--- src/rtl/path_delay_pkg.sv ---
// Shared types and constants for the path delay meter.
// Optional averaging build: define PDM_AVERAGE_EN.
package path_delay_pkg;

   typedef enum logic [2:0] {
      ST_IDLE,
      ST_SETTLE,
      ST_LAUNCH,
      ST_WAIT,
      ST_DONE
   } pdm_state_t;

   localparam int PDM_SYNC_STAGES = 2;
   localparam int PDM_MIN_COUNT   = 2;

endpackage

--- src/rtl/path_sync.sv ---
// Two-flop synchronizer for the returning chain output.
// Keep and placement constraints attach to sync_q.
module path_sync
   import path_delay_pkg::*;
(
   input  logic clk,
   input  logic rst_n,
   input  logic d_i,
   output logic q_o
);

   (* keep = 1 *) logic [PDM_SYNC_STAGES-1:0] sync_q;

   always_ff @(posedge clk or negedge rst_n) begin
      if (!rst_n) begin
         sync_q <= '0;
      end else begin
         sync_q <= {sync_q[PDM_SYNC_STAGES-2:0], d_i};
      end
   end

   assign q_o = sync_q[PDM_SYNC_STAGES-1];

endmodule

--- src/rtl/path_delay_meter.sv ---
// Launch/capture controller timing one delay-chain path in clk cycles.
// Define PDM_AVERAGE_EN to average 2^AVG_LOG2 runs per start.
module path_delay_meter
   import path_delay_pkg::*;
#(
   parameter int CNT_W    = 16,
   parameter int TIMEOUT  = 1000,
   parameter int SETTLE   = 16,
   parameter int AVG_LOG2 = 2
) (
   input  logic             clk,
   input  logic             rst_n,
   input  logic             start,
   output logic             pathInput,
   input  logic             pathResult,
   output logic             busy,
   output logic             measValid,
   input  logic             measReady,
   output logic [CNT_W-1:0] measCount,
   output logic             measTimeout
);

   localparam int SET_W = $clog2(SETTLE);

   if (TIMEOUT < 3 || (TIMEOUT >> CNT_W) != 0 ||
       SETTLE < 3 || AVG_LOG2 < 0) begin : g_bad_cfg
      $error("path_delay_meter: bad parameters");
   end

   pdm_state_t       state_q;
   logic [SET_W-1:0] settle_q;
   logic [CNT_W-1:0] cnt_q;
   logic             base_q;
   logic             path_in_q;
   logic             busy_q;
   logic             valid_q;
   logic [CNT_W-1:0] count_q;
   logic             tmo_q;
   logic             res_sync;
   logic             arrived;

   path_sync u_sync (
      .clk   (clk),
      .rst_n (rst_n),
      .d_i   (pathResult),
      .q_o   (res_sync)
   );

   assign arrived = (res_sync != base_q);

`ifdef PDM_AVERAGE_EN
   localparam int ACC_W = CNT_W + AVG_LOG2;

   logic [ACC_W-1:0]  acc_q;
   logic [AVG_LOG2:0] run_q;
   logic [ACC_W-1:0]  acc_sum;
   logic [ACC_W-1:0]  acc_shr;
   logic              last_run;

   always_comb begin
      acc_sum  = acc_q + ACC_W'(cnt_q);
      acc_shr  = acc_sum >> AVG_LOG2;
      last_run = (run_q == (AVG_LOG2+1)'((1 << AVG_LOG2) - 1));
   end
`endif

   always_ff @(posedge clk or negedge rst_n) begin
      if (!rst_n) begin
         state_q   <= ST_IDLE;
         settle_q  <= '0;
         cnt_q     <= '0;
         base_q    <= 1'b0;
         path_in_q <= 1'b0;
         busy_q    <= 1'b0;
         valid_q   <= 1'b0;
         count_q   <= '0;
         tmo_q     <= 1'b0;
`ifdef PDM_AVERAGE_EN
         acc_q     <= '0;
         run_q     <= '0;
`endif
      end else begin
         unique case (state_q)
            ST_IDLE: begin
               if (start) begin
                  state_q  <= ST_SETTLE;
                  settle_q <= '0;
                  busy_q   <= 1'b1;
`ifdef PDM_AVERAGE_EN
                  acc_q    <= '0;
                  run_q    <= '0;
`endif
               end
            end
            ST_SETTLE: begin
               if (settle_q == SET_W'(SETTLE - 1)) begin
                  base_q  <= res_sync;
                  state_q <= ST_LAUNCH;
               end else begin
                  settle_q <= settle_q + SET_W'(1);
               end
            end
            ST_LAUNCH: begin
               path_in_q <= ~path_in_q;
               cnt_q     <= '0;
               state_q   <= ST_WAIT;
            end
            ST_WAIT: begin
               if (arrived) begin
`ifdef PDM_AVERAGE_EN
                  acc_q <= acc_sum;
                  if (last_run) begin
                     count_q <= CNT_W'(acc_shr);
                     tmo_q   <= 1'b0;
                     valid_q <= 1'b1;
                     state_q <= ST_DONE;
                  end else begin
                     run_q    <= run_q + (AVG_LOG2+1)'(1);
                     settle_q <= '0;
                     state_q  <= ST_SETTLE;
                  end
`else
                  count_q <= cnt_q;
                  tmo_q   <= 1'b0;
                  valid_q <= 1'b1;
                  state_q <= ST_DONE;
`endif
               end else if (cnt_q == CNT_W'(TIMEOUT)) begin
                  // remaining averaging runs are abandoned here too
                  count_q <= CNT_W'(TIMEOUT);
                  tmo_q   <= 1'b1;
                  valid_q <= 1'b1;
                  state_q <= ST_DONE;
               end else begin
                  cnt_q <= cnt_q + CNT_W'(1);
               end
            end
            ST_DONE: begin
               if (measReady) begin
                  valid_q <= 1'b0;
                  busy_q  <= 1'b0;
                  state_q <= ST_IDLE;
               end
            end
            default: begin
               state_q <= ST_IDLE;
            end
         endcase
      end
   end

   assign pathInput   = path_in_q;
   assign busy        = busy_q;
   assign measValid   = valid_q;
   assign measCount   = count_q;
   assign measTimeout = tmo_q;

endmodule

--- config.mk ---
export PLATFORM = asap7
export DESIGN_NAME = path_delay_meter
export DESIGN_NICKNAME = d
export VERILOG_FILES = /design/src/rtl/path_delay_pkg.sv /design/src/rtl/path_sync.sv /design/src/rtl/path_delay_meter.sv
export SDC_FILE = /design/constraint.sdc
export NUM_CORES = 1
export LEC_CHECK = 0
export ABC_AREA = 0
export BUFFER_PORTS_ARGS = -buffer_cell BUFx4_ASAP7_75t_R
export CAP_MARGIN = 10
export CORE_MARGIN = 1
export CORE_UTILIZATION = 25
export CORNER = TC
export DETAILED_ROUTE_END_ITERATION = 10
export SYNTH_ARGS = -nofsm -noshare
export SYNTH_HDL_FRONTEND = slang
export SYNTH_HIERARCHICAL = 1
export SYNTH_MINIMUM_KEEP_SIZE = 0
export SYNTH_SLANG_ARGS = --single-unit
--- constraint.sdc ---
# times in ps, capacitances in fF
create_clock -name clk -period 445 [get_ports clk]
set_input_delay 0 -clock clk [delete_from_list [all_inputs] [get_ports clk]]
set_output_delay 0 -clock clk [all_outputs]
set_load 5 [all_outputs]
==> results of run 1 <==
[power breakdown]
part / internal, mW / leakage [nW] / switching (mW)
registers: 0.126 / 7.22 / 0.0287
clock network: 0.0236 / 0.878 / 0.0424
logic: 0.0677 / 20.7 / 0.0845
[stage by stage]
step / utilization [%] / hold slack (ps)
finish: 31.0 / 5.66
global route: 31.0 / 8.47
CTS: 31.0 / 6.32
detailed placement: 29.8 / 12.6
global placement: 29.8 / 12.6
floorplan: - / -21.2
[registers in the layout, indices dropped and copies added, names as in the netlist]
register       cells
pathInput          1
measCount         16
measValid          1
settle_q           4
busy               1
base_q             1
measTimeout        1
u_sync/sync_q      2
cnt_q             16
state_q            3
[cell type report]
cell class | count | area share [%]
Clock inverter | 3 | 0.591
Sequential cell | 46 | 41.6
Tap cell | 86 | 5.98
Inverter | 40 | 4.31
Timing Repair Buffer | 36 | 7.93
Clock buffer | 5 | 1.22
Tie cell | 46 | 4.80
Multi-Input combinational cell | 133 | 33.6
[final timing paths]
check                                                  end  slack (ps)
worst max-delay path             measCount[11]$_DFFE_PN0P_         111
worst min-delay path               settle_q[2]$_DFFE_PN0P_           6
worst max register to register   measCount[11]$_DFFE_PN0P_         111
worst min register to register  u_sync/sync_q[1]$_DFF_PN0_          50
max in group asynchronous            cnt_q[13]$_DFFE_PN0P_         382
min in group clk                   settle_q[0]$_DFFE_PN0P_           7
[layer usage]
| metal | GRT usage, % | vias to the layer above | wire length (um) |
|---|---|---|---|
| M7 | 0 | - | 0 |
| M6 | 0 | 0 | 0 |
| M5 | 0.934 | 0 | 12 |
| M4 | 1.46 | 22 | 49 |
| M3 | 8.98 | 123 | 345 |
| M2 | 9.93 | 1372 | 257 |
| M1 | - | 898 | - |
[critical path, cell delays in order, from the launching register on]
cell,delay (ps)
DFFASRHQNx1,72
XNOR2x1,45
OR4x1,51
AO21x2,52
NAND2x2,52
AO32x1,42
==> results.sh, run 1 <==
export IMPL_status="completed"
export IMPL_grt_remaining_overflow=0
export IMPL_powerDensity_nw_per_um2=8890
export IMPL_hold_path_class="in -> async"
export IMPL_cts_setup_buffers=0
export IMPL_clk_pin_slew_ps=27
export IMPL_ctsResizeCount=0
export IMPL_drive_above_1_share_pct=24.6
export IMPL_dp_hpwl_um=488
export IMPL_vias_per_cell=6.11
export IMPL_synthesis_area_sq_um=34.3
export IMPL_vias=2415
export IMPL_setup_tns_ps=0
export IMPL_place_area_sq_um=40.3
export IMPL_irDropWorstVdd_uv=2000
export IMPL_track_usage_pct=4.39
export IMPL_slew_violations=0
export IMPL_syn_area_per_cell_sq_um=0.149
export IMPL_worstSetupStartpoint="base_q$_DFFE_PN0P_"
export IMPL_cp_max_fo=15
export IMPL_ant_nets=0
export IMPL_diodes=0
export IMPL_pre_cts_ws_ps=112
export IMPL_cts_hold_buf=12
export IMPL_rr_startpoint="base_q$_DFFE_PN0P_"
export IMPL_syn_inst=230
export IMPL_multi_input_area_sq_um=14.1
export IMPL_dp_cells=375
export IMPL_dieArea_sq_um=188
export IMPL_fp_row_count=43
export IMPL_clk_latency_ps=60
export IMPL_end_kind="flip-flop"
export IMPL_register_area_sq_um=17.4
export IMPL_drc=0
export IMPL_final_cell_mix="46 x DFFASRHQNx1, 46 x TIEHIx1, 38 x INVx1, 29 x BUFx4, 15 x NOR2x1"
export IMPL_finClkSkew_ps=5.53
export IMPL_wirelength_um=665
export IMPL_ff2ff_path_depth=5
export IMPL_die_y_um=13.7
export IMPL_relSlewSlack_pct=31.1
export IMPL_period_minus_slack_ps=334
export IMPL_grt_max_degree=47
export IMPL_cts_inserted_buffers=5
export IMPL_grt_pass1_vias=2179
export IMPL_coreArea_sq_um=135
export IMPL_cts_root_buffer_cell="BUFx4"
export IMPL_wl_per_cell_um=1.68
export IMPL_setup_violations=0
export IMPL_first_iter_violations=98
export IMPL_cts_tree="done"
export IMPL_clock_sinks=46
export IMPL_gp_congestion=0.530
export IMPL_timing_final_ws_setup_ps=111
export IMPL_worstMarginPinSlew_ps=220
export IMPL_firstDrtPassIters=3
export IMPL_crit_required_ps=486
export IMPL_grt_pass1_wl_um=1080
export IMPL_cap_violations=0
export IMPL_critPathLaunchType="flip-flop"
export IMPL_syn_to_final_growth_pct=22.3
export IMPL_cts_path_max_buffers=2
export IMPL_fin_cells=395
export IMPL_portBuffers=24
export IMPL_start_util_pct=25.3
export IMPL_boundaryPins=25
export IMPL_period_share_pct=75.1
export IMPL_die_w_um=13.7
export IMPL_synth_warnings=33
export IMPL_fillers=620
export IMPL_critPathKind="reg -> reg"
export IMPL_htree_levels=2
export IMPL_leakage_nw=28.8
export IMPL_hold_viol=0
export IMPL_nets=313
export IMPL_rsz0062_at_grt="false"
export IMPL_crit_arrival_ps=375
export IMPL_design_area_sq_um=41.9
export IMPL_fmax_mhz=2990
export IMPL_power_uw=373
(Power assumes the default switching activity.)
==> run 2: changes to the inputs <==
- clock period: 445 -> 290 ps (I/O delays scaled with it)
==> run 2 against run 1 <==
Worst hold slack improved by 3.1 ps. Register-to-register slack worse by 100 ps. Largest cell class unchanged. Power is 63% higher. Largest power group is now combinational cells.
==> results.sh, run 2 (synthesis gave the netlist of run 1 again) <==
export IMPL_slew_violations=0
export IMPL_relSlewSlack_pct=35.5
export IMPL_rr_startpoint="base_q$_DFFE_PN0P_"
export IMPL_finClkSkew_ps=3.89
export IMPL_drive_above_1_share_pct=31.1
export IMPL_cts_inserted_buffers=5
export IMPL_ctsResizeCount=0
export IMPL_setup_violations=0
export IMPL_end_kind="flip-flop"
export IMPL_vias=2493
export IMPL_fillers=656
export IMPL_firstDrtPassIters=4
export IMPL_clock_sinks=46
export IMPL_track_usage_pct=4.40
export IMPL_die_y_um=13.7
export IMPL_critPathLaunchType="flip-flop"
export IMPL_leakage_nw=35.3
export IMPL_drc=0
export IMPL_vias_per_cell=5.88
export IMPL_cpLargestDelayFamily="simple AND/OR/NAND/NOR gates"
export IMPL_cts_root_buffer_cell="BUFx4"
export IMPL_grt_remaining_overflow=0
export IMPL_cap_violations=0
export IMPL_first_iter_violations=83
export IMPL_fmax_mhz=3560
export IMPL_multi_input_area_sq_um=14.1
export IMPL_boundaryPins=25
export IMPL_utilization_pct=33.1
export IMPL_p_sw_uw=235
export IMPL_syn_to_final_growth_pct=30.7
export IMPL_hold_ws_ps=8.77
export IMPL_worstSetupStartpoint="base_q$_DFFE_PN0P_"
export IMPL_combPwrFrac_pct=43.6
export IMPL_worstMarginPinSlew_ps=206
export IMPL_critPathKind="reg -> reg"
export IMPL_period_minus_slack_ps=281
export IMPL_fin_cells=424
export IMPL_hold_start="start"
export IMPL_p_seq_share_pct=37.0
export IMPL_cp_max_fo=13
export IMPL_die_w_um=13.7
export IMPL_setup_tns_ps=0
export IMPL_grt_pass1_vias=2421
export IMPL_gp_congestion=0.593
export IMPL_portBuffers=24
export IMPL_crit_arrival_ps=321
export IMPL_start_util_pct=25.3
export IMPL_grt_pass1_wl_um=1100
export IMPL_fp_row_count=43
export IMPL_wirelength_um=658
export IMPL_htree_levels=2
export IMPL_status="completed"
export IMPL_coreArea_sq_um=135
export IMPL_switching_share_pct=38.5
export IMPL_cts_tree="done"
export IMPL_internal_power_uw=374
export IMPL_worst_path_largest_cell_delay_ps=72
export IMPL_register_area_sq_um=17.4
export IMPL_grt_max_degree=47
export IMPL_clock_power_share_pct=19.5
export IMPL_path_cells="XNOR2x1, OR4x1, AO21x2, NAND2x2, AO32x1"
export IMPL_nets=342
export IMPL_clk_pin_slew_ps=25
export IMPL_hold_viol=0
export IMPL_hold_path_class="in -> reg"
export IMPL_dp_cells=401
export IMPL_powerDensity_nw_per_um2=13600
export IMPL_rsz0062_at_grt="false"
export IMPL_diodes=0
export IMPL_wl_per_cell_um=1.55
export IMPL_crit_required_ps=330
export IMPL_final_cell_mix="46 x DFFASRHQNx1, 46 x TIEHIx1, 38 x INVx1, 29 x BUFx4, 28 x BUFx3"
export IMPL_dp_hpwl_um=494
export IMPL_period_share_pct=96.9
export IMPL_dieArea_sq_um=188
export IMPL_critPathBufInv=0
export IMPL_ant_nets=0
export IMPL_irDropWorstVdd_uv=3970
export IMPL_clk_latency_ps=58
export IMPL_cts_path_max_buffers=2
export IMPL_crit_slowest_cell="DFFASRHQNx1"
## run 2: final timing paths
| check | endpoint | slack, ps | depth (start not counted) |
|---|---|---|---|
| setup / recovery | measCount[10]$_DFFE_PN0P_ | 9 | 5 |
| hold / removal | settle_q[0]$_DFFE_PN0P_ | 9 | 5 |
| setup reg to reg | measCount[10]$_DFFE_PN0P_ | 9 | 5 |
| hold reg to reg | u_sync/sync_q[1]$_DFF_PN0_ | 49 | 1 |
| max in group asynchronous | cnt_q[12]$_DFFE_PN0P_ | 230 | 3 |
| min in group asynchronous | settle_q[0]$_DFFE_PN0P_ | 13 | 3 |
## run 2: metal layers
layer  vias up  routed length (um)  track usage [%]
M4          20                  44             1.50
M7           -                   0                0
M3         111                 335             9.37
M6           0                   0                0
M5           0                   9            0.804
M2        1407                 269             9.59
M1         955                   -                -
## run 2: tightest hold or removal path, cell delays in order
cell and delay, ps:
BUFx2 13, BUFx4 23, INVx1 10, AOI211x1 24, AOI21x1 13
## run 2: layout make-up
| cell class | instances | area share, % |
|---|---|---|
| clock buffer | 8 | 2.15 |
| inverter | 40 | 4.04 |
| multi-input combinational | 133 | 31.4 |
| sequential | 46 | 38.9 |
| tap | 86 | 5.60 |
| tie | 46 | 4.49 |
| timing repair buffer | 65 | 13.4 |
## run 2: timing repair
item                                   4_1_cts  5_1_grt
cloned                                       0        0
endpoints found under the hold margin       52        0
pin swaps                                    0        2
setup endpoints to repair                    1        3
setup buffers                                3        1
hold buffers                                11        0
## run 2: power by group through the flow
stage	Clock (mW)	Sequential (mW)	Combinational, mW
after floorplan	0	0.229	0.190
after global placement	0	0.230	0.262
after detailed placement	0	0.231	0.263
after CTS	0.121	0.226	0.268
after global routing	0.127	0.229	0.280
final	0.119	0.225	0.265
## run 2: metrics by stage
step                worst slack, ps  instance area [sq um]  total power [mW]
floorplan                      1.84                   36.2             0.419
global placement               6.54                   42.6             0.492
detailed placement             2.59                   42.6             0.494
CTS                            7.33                   44.7             0.614
global route                  0.234                   44.8             0.636
finish                         9.13                   44.8             0.609
==> run 3: changes to the inputs <==
==> constraint.sdc (replaced) <==
# times in ps, capacitances in fF
create_clock -name clk -period 230 [get_ports clk]
set_input_delay 23 -clock clk [delete_from_list [all_inputs] [get_ports clk]]
set_output_delay 23 -clock clk [all_outputs]
set_load 5 [all_outputs]
==> run 3 against run 2 <==
The flow now finishes with violations (setup timing). Via count up 3.2%. Count of clock-buffer cells in the layout decreased by 2. Core utilization up 1.5 points.
==> results.sh, run 3 (synthesis gave the netlist of run 1 again) <==
export IMPL_grt_util_m2_pct=11.8
export IMPL_cts_tree="done"
export IMPL_hold_end="settle_q[3]$_DFFE_PN0P_"
export IMPL_p_sw_uw=311
export IMPL_grt_pass1_wl_um=1160
export IMPL_drive_above_1_share_pct=36.0
export IMPL_critPathLaunchType="flip-flop"
export IMPL_ant_nets=0
export IMPL_p_seq_share_pct=35.6
export IMPL_irDropWorstVdd_uv=3710
export IMPL_hold_viol=0
export IMPL_period_minus_slack_ps=272
export IMPL_worst_path_largest_cell_delay_ps=68
export IMPL_diodes=0
export IMPL_clock_power_share_pct=16.2
export IMPL_gp_congestion=0.563
export IMPL_cts_path_max_buffers=2
export IMPL_final_cell_mix="46 x DFFASRHQNx1, 46 x TIEHIx1, 41 x BUFx3, 36 x INVx1, 29 x BUFx4"
export IMPL_clk_latency_ps=58
export IMPL_crit_slowest_cell="DFFASRHQNx1"
export IMPL_power_uw=775
export IMPL_boundaryPins=25
export IMPL_period_share_pct=118
export IMPL_cts_inserted_buffers=5
export IMPL_crit_arrival_ps=314
export IMPL_crit_required_ps=272
export IMPL_ff2ff_path_depth=5
export IMPL_rrSetupSlack_ps=-42
export IMPL_switching_share_pct=40.1
export IMPL_finClkSkew_ps=4.37
export IMPL_htree_levels=2
export IMPL_dieArea_sq_um=188
export IMPL_grt_max_degree=47
export IMPL_nets=354
export IMPL_hold_path_class="in -> reg"
export IMPL_m3_usage_pct=8.71
export IMPL_cpLargestDelayFamily="simple AND/OR/NAND/NOR gates"
export IMPL_vias_per_cell=5.90
export IMPL_wl_per_cell_um=1.61
export IMPL_end_kind="flip-flop"
export IMPL_coreArea_sq_um=135
export IMPL_drc=0
export IMPL_portBuffers=24
export IMPL_relSlewSlack_pct=59.5
export IMPL_hold_start="start"
export IMPL_cp_max_fo=6
export IMPL_place_area_sq_um=44.5
export IMPL_grt_pass1_vias=2403
export IMPL_powerDensity_nw_per_um2=16500
export IMPL_cts_root_buffer_cell="BUFx4"
export IMPL_worstMarginPinSlew_ps=130
export IMPL_die_y_um=13.7
export IMPL_clk_pin_slew_ps=27
export IMPL_setup_violations=37
export IMPL_internal_power_uw=465
export IMPL_die_w_um=13.7
export IMPL_design_area_sq_um=46.9
export IMPL_status="finished, violations left"
export IMPL_track_usage_pct=4.67
export IMPL_hold_depth=3
export IMPL_syn_to_final_growth_pct=36.7
export IMPL_combPwrFrac_pct=48.2
export IMPL_first_iter_violations=58
export IMPL_fp_row_count=43
export IMPL_clock_sinks=46
export IMPL_grt_busiest_layer="M2"
export IMPL_r2r_end="cnt_q[10]$_DFFE_PN0P_"
export IMPL_firstDrtPassIters=4
export IMPL_critPathBufInv=0
export IMPL_wirelength_um=702
export IMPL_rr_startpoint="cnt_q[0]$_DFFE_PN0P_"
export IMPL_cap_violations=0
export IMPL_setup_tns_ps=-1257
export IMPL_fmax_mhz=3680
export IMPL_grt_remaining_overflow=0
export IMPL_timing_final_ws_setup_ps=-41.8
export IMPL_leakage_nw=38.9
export IMPL_slew_violations=0
export IMPL_grt_use_m4_pct=1.52
export IMPL_dp_hpwl_um=508
export IMPL_rsz0062_at_grt="true"
export IMPL_violations="setup timing"
export IMPL_vias=2574
export IMPL_path_cells="OR3x2, OR4x2, NOR2x2, AND5x2, AO21x1"
export IMPL_critPathKind="reg -> reg"
export IMPL_start_util_pct=25.3
run 3: power by group through the flow:
stage / logic (mW) / registers (mW) / clock network, mW
floorplan: 0.240 / 0.289 / 0
global placement: 0.360 / 0.282 / 0
detailed placement: 0.363 / 0.283 / 0
CTS: 0.370 / 0.277 / 0.128
global route: 0.392 / 0.281 / 0.135
finish: 0.374 / 0.276 / 0.126
run 3: worst max path at each step:
stage,start,end,cells after the start
finish,cnt_q[0]$_DFFE_PN0P_,cnt_q[10]$_DFFE_PN0P_,5
global route,base_q$_DFFE_PN0P_,cnt_q[8]$_DFFE_PN0P_,5
CTS,cnt_q[0]$_DFFE_PN0P_,cnt_q[10]$_DFFE_PN0P_,5
detailed placement,cnt_q[1]$_DFFE_PN0P_,cnt_q[15]$_DFFE_PN0P_,6
global placement,cnt_q[2]$_DFFE_PN0P_,cnt_q[15]$_DFFE_PN0P_,6
floorplan,base_q$_DFFE_PN0P_,cnt_q[11]$_DFFE_PN0P_,6
run 3: through the flow:
step / std cells / worst slack, ps / utilization [%] / hold WS, ps
2_1_floorplan: 274 / -53.3 / - / 1.84
3_3_place_gp: 417 / -49.0 / 32.8 / 35.6
3_5_place_dp: 417 / -51.2 / 32.8 / 35.6
4_1_cts: 435 / -44.0 / 34.5 / 3.35
5_1_grt: 436 / -48.6 / 34.6 / 1.01
6_report: 436 / -41.8 / 34.6 / 3.33
run 3: worst min-delay path, stage by stage:
cell     delay, ps
BUFx4           21
AND3x1          25
OAI21x1         10
run 3: layout make-up:
cell class / count / area [sq um]
multi-input combinational: 134 / 15.1
tap: 86 / 2.51
clock inverter: 2 / 0.160
tie: 46 / 2.01
clock buffer: 6 / 0.583
fill: 665 / 88.5
inverter: 40 / 1.85
timing repair buffer: 76 / 7.20
sequential: 46 / 17.4
run 3: repair_timing:
action	in CTS	in global routing
endpoints found under the hold margin	48	0
setup buffers	2	1
pin swaps	28	9
gates resized for setup	9	2
gates cloned	2	0
hold buffers	6	0
endpoints found under the setup margin	37	38
run 3: layer usage:
| metal | vias up | wire [um] | share of wire, % |
|---|---|---|---|
| M3 | 117 | 325 | 46 |
| M7 | - | 0 | 0 |
| M2 | 1466 | 318 | 45 |
| M6 | 0 | 0 | 0 |
| M5 | 0 | 8 | 1.1 |
| M4 | 9 | 50 | 7.1 |
| M1 | 982 | - | - |
